==> src/rtl/regfile_sb.sv <==
// regfile_sb: multi-port register file with optional write-through bypass
// and a per-register busy scoreboard for RAW/WAW detection at issue.
`default_nettype none

module regfile_sb #(
  parameter int XLEN   = 32,
  parameter int NREGS  = 32,
  parameter int NRD    = 2,
  parameter int NWR    = 1,
  parameter int BYPASS = 1,
  localparam int AW    = $clog2(NREGS)
) (
  input  logic                 clk,
  input  logic                 rst_n,
  input  logic [NWR-1:0]       wr_en,
  input  logic [NWR*AW-1:0]    wr_addr,
  input  logic [NWR*XLEN-1:0]  wr_data,
  input  logic [NRD*AW-1:0]    rd_addr,
  output logic [NRD*XLEN-1:0]  rd_data,
  output logic [NRD-1:0]       rd_busy,
  input  logic                 iss_en,
  input  logic [AW-1:0]        iss_addr,
  output logic                 iss_busy,
  output logic [NREGS-1:0]     busy_vec
);

  logic [XLEN-1:0]  regs [NREGS];
  logic [NREGS-1:0] busy_q;
  logic [NREGS-1:0] busy_nxt;

  // Ascending port order: the last assignment (highest port) wins a collision.
  always_ff @(posedge clk or negedge rst_n) begin
    if (!rst_n) begin
      for (int i = 0; i < NREGS; i++) regs[i] <= '0;
    end else begin
      for (int k = 0; k < NWR; k++) begin
        if (wr_en[k] && (wr_addr[k*AW +: AW] != '0))
          regs[wr_addr[k*AW +: AW]] <= wr_data[k*XLEN +: XLEN];
      end
    end
  end

  // Issue overrides a same-cycle write: the new producer supersedes the old.
  always_comb begin
    busy_nxt = busy_q;
    for (int k = 0; k < NWR; k++) begin
      if (wr_en[k]) busy_nxt[wr_addr[k*AW +: AW]] = 1'b0;
    end
    if (iss_en) busy_nxt[iss_addr] = 1'b1;
    busy_nxt[0] = 1'b0;
  end

  always_ff @(posedge clk or negedge rst_n) begin
    if (!rst_n) busy_q <= '0;
    else        busy_q <= busy_nxt;
  end

  generate
    for (genvar p = 0; p < NRD; p++) begin : g_rd
      logic [AW-1:0]   a;
      logic [XLEN-1:0] data;
      logic            busy;

      assign a = rd_addr[p*AW +: AW];

      always_comb begin
        data = regs[a];
        busy = busy_q[a];
        if ((BYPASS != 0) && rst_n && (a != '0)) begin
          for (int k = 0; k < NWR; k++) begin
            if (wr_en[k] && (wr_addr[k*AW +: AW] == a)) begin
              data = wr_data[k*XLEN +: XLEN];
              busy = 1'b0;
            end
          end
        end
      end

      assign rd_data[p*XLEN +: XLEN] = data;
      assign rd_busy[p]              = busy;
    end
  endgenerate

  assign iss_busy = busy_q[iss_addr];
  assign busy_vec = busy_q;

endmodule

`default_nettype wire

==> config.mk <==
export PLATFORM = asap7
export DESIGN_NAME = regfile_sb
export DESIGN_NICKNAME = d
export VERILOG_FILES = /design/src/rtl/regfile_sb.sv
export SDC_FILE = /design/constraint.sdc
export NUM_CORES = 2
export LEC_CHECK = 0
export BUFFER_PORTS_ARGS = -buffer_cell BUFx2_ASAP7_75t_R
export CAP_MARGIN = 10
export CORE_MARGIN = 1
export CORE_UTILIZATION = 25
export CORNER = BC
export CTS_BUF_LIST = BUFx8_ASAP7_75t_R
export CTS_CLUSTER_DIAMETER = 10
export CTS_CLUSTER_SIZE = 14
export DETAILED_ROUTE_END_ITERATION = 12
export PLACE_DENSITY = 0.47
export SLEW_MARGIN = 40
export SYNTH_ARGS = -nofsm -noshare
export SYNTH_HDL_FRONTEND = slang
export SYNTH_SLANG_ARGS = --single-unit
==> constraint.sdc <==
# times in ps, capacitances in fF
create_clock -name clk -period 280 [get_ports clk]
set_clock_uncertainty 20 [all_clocks]
set_input_delay 56 -clock clk [delete_from_list [all_inputs] [get_ports clk]]
set_output_delay 56 -clock clk [all_outputs]
set_load 1 [all_outputs]
==> impl_metrics.toml <==
[final_layout]
fin_area_sq_um = 1150
syn_to_final_growth_pct = 21.7
final_util = 0.306
antenna_cells = 0
drive_above_1_share = 0.305
final_cell_mix = "1569 x AO21x1, 1067 x NOR2x1, 1023 x DFFASRHQNx1, 1023 x TIEHIx1, 871 x BUFx3"
final_common_cell = "AO21x1"
final_nets = 9275

[setup_path]
r2r_setup_slack_ps = 135
critPathBufInv = 4
worstSetupPathType = "in -> out"
crit_chain = "BUFx3 > INVx2 > BUFx3 > OR3x1 > AND3x1 > OR4x1 > AO32x1 > BUFx3"
r2r_cells = 5
cp_common_cell = "BUFx3"
timing.rr.start = "regs[199]"
arrival_ps = 308
start_kind = "input pin"
crit_fanout = 13
cpLargestDelayFamily = "simple AND/OR/NAND/NOR gates"
cp_slowest_stage_delay_ps = 40
cp_slowest_cell = "OR3x1"
endpoint_kind = "output pin"
rr_endpoint = "regs[199]"
cp.required_ps = 204

[sta]
tightestPinTransition_ps = 183
hold_viol_final = 0
fmax_ghz = 2.61
finalSetupViolCount = 67
max-slew-margin-rel = 0.428
rsz0062_at_grt = "true"
slew_viol_final = 0
layout_min_cycle_time_ps = 384
fin_ws_ps = -104
post-route-period-util = 1.37

[die]
std_cell_rows = 227
die_w_microns = 63.6
num_io_pins = 155
core_area_sq_um = 3770
start_util = 0.251
dieArea_sq_um = 4040
die_h_microns = 63.6

[place]
pre_cts_slack_ps = -112
portBuffers = 153
postPlaceCellArea_sq_um = 1080
globalplace.congestion = 0.602
place_hpwl_microns = 27300

[clocking]
path_clk_slew_ps = 14
clock_sinks = 1023
cts_tree = "built"
insertion_delay_ps = 81
htree_levels = 3
cts_buffers = 87
clock_path_buffers = 3
root_buffer = "BUFx8"

[grt]
grt_use_m2 = 0.255
grt_use_m4 = 0.0331
grt_overflow = 0
grt_max_degree = 91
grt.busiest_layer = "M2"
grt_pass1_wl_microns = 52000
grt.m3_usage = 0.234
grt_pass1_vias = 67900
gr-usage-all-layers = 0.111

[min_path]
hold_end = "regs[931]"
whs_path_depth = 4
hold_start = "wr_data[3]"
min_path_type = "in -> reg"

[drt]
ant_nets = 0
wire_per_inst_microns = 3.99
num_vias = 84700
first_pass_iters = 5
wl_microns = 39600
drc = 0
vias_per_cell = 8.53
drtIter0Drc = 2258

[synthesis]
ys_ff_latch = 1023
ys_seq_area_frac = 0.409
synthCells = 7303
synth.avg_cell_area_sq_um = 0.130
netlist_area_sq_um = 948
ys_types = 40
synth_warnings = 1

[pwr]
ir_drop_mv = 4.96
leakage_nw = 645
power.density_nw_per_um2 = 16900

[run_status]
status = "finished with violations"
violations = "setup timing"

[run]
maxCapViolCount = 0
==> per-layer routing <==
metal / share of wire / vias to the layer above / wire length (microns)
M1: - / 27700 / -
M2: 0.37 / 49800 / 14500
M3: 0.50 / 6666 / 19600
M4: 0.11 / 574 / 4540
M5: 0.023 / 6 / 905
M6: 0.000051 / 0 / 2
M7: 0 / - / 0
==> power by group <==
group	internal, mW	switching, mW	total [mW]	leakage [nW]
Clock	1.56	1.99	3.56	15.4
Sequential	6.88	1.40	8.28	124
Combinational	4.32	3.31	7.63	506
==> cells in the mapped netlist <==
master | number | area share
AND2x2 | 464 | 0.043
AND2x4 | 1 | 0.00015
AND3x1 | 135 | 0.012
AND4x1 | 6 | 0.00065
AND4x2 | 2 | 0.00025
AND5x1 | 1 | 0.00012
AO21x1 | 1571 | 0.15
AO21x2 | 1 | 0.00011
AO221x1 | 64 | 0.0098
AO222x2 | 5 | 0.00092
AO22x1 | 3 | 0.00042
AO32x1 | 84 | 0.010
AO33x2 | 6 | 0.00092
AOI211x1 | 5 | 0.00092
AOI21x1 | 3 | 0.00037
AOI22x1 | 198 | 0.030
BUFx12f | 2 | 0.00055
BUFx2 | 666 | 0.051
BUFx3 | 56 | 0.0052
BUFx4 | 3 | 0.00032
BUFx4f | 7 | 0.00086
BUFx6f | 8 | 0.0012
DFFASRHQNx1 | 1023 | 0.41
INVx1 | 452 | 0.021
INVx2 | 2 | 0.00012
NAND2x1 | 513 | 0.047
NAND2x2 | 1 | 0.00015
NOR2x1 | 1073 | 0.099
OA211x2 | 487 | 0.060
OA21x2 | 127 | 0.014
OAI21x1 | 14 | 0.0017
OAI22x1 | 34 | 0.0052
OR2x2 | 12 | 0.0011
OR3x1 | 233 | 0.022
OR4x1 | 22 | 0.0024
OR5x1 | 9 | 0.0011
TIEHIx1 | 1 | 0.000046
TIELOx1 | 1 | 0.000046
XNOR2x1 | 1 | 0.00018
XNOR2x2 | 7 | 0.0012
==> state kept, by name, summed over array words and instances, names as in the netlist <==
name      count
regs        992
busy_vec     31
==> area by class of cell <==
| class | count | area [sq um] |
|---|---|---|
| Fill cell | 17400 | 2620 |
| Multi-Input combinational cell | 5082 | 486 |
| Sequential cell | 1023 | 388 |
| Timing Repair Buffer | 1546 | 176 |
| Tie cell | 1024 | 44.8 |
| Inverter | 454 | 20.5 |
| Tap cell | 683 | 19.9 |
| Clock buffer | 95 | 16.6 |
| Clock inverter | 16 | 1.91 |
| Timing Repair inverter | 1 | 0.146 |
==> logic make-up after synthesis <==
group | synth area share
simple gates | 0.229
buf+inv | 0.0804
flops | 0.409
xor+xnor | 0.00137
other cells | 0.0000923
compound gates | 0.280
==> per-stage QoR <==
step | power [mW] | setup TNS (ps) | instances | hold WS [ps]
after floorplan | 13.7 | -544 | 8325 | 17.4
after global placement | 15.3 | -6382 | 9431 | 18.4
final | 19.5 | -5928 | 9924 | 15.5
after detailed placement | 15.3 | -6334 | 9434 | 18.7
after CTS | 19.3 | -5826 | 9822 | 0.410
after global routing | 20.0 | -6094 | 9924 | 8.23
==> worst register-to-register path: stages (launching register included) <==
cell,delay [ps]
DFFASRHQNx1,48
BUFx3,20
BUFx3,14
BUFx3,13
NOR2x1,7
AO21x1,12
==> what timing repair did <==
item,in CTS,in global routing
endpoints found under the setup margin,67,67
pin swaps,311,146
hold buffers,80,0
gates resized for setup,258,180
endpoints found under the hold margin,705,0
setup buffers,183,73
gates cloned,15,28
==> worst max-delay path by stage <==
stage / startpoint / endpoint / slack, ps / depth (start not counted)
global placement: rd_addr[5] / rd_data[54] / -109 / 11
floorplan: rd_addr[0] / rd_busy[0] / -16 / 10
detailed placement: rd_addr[5] / rd_data[54] / -112 / 11
CTS: regs[97] / rd_data[33] / -105 / 7
global route: regs[97] / rd_data[33] / -103 / 7
finish: rd_addr[7] / rd_data[59] / -104 / 8
Note: power is estimated with default switching activity, not from simulation.
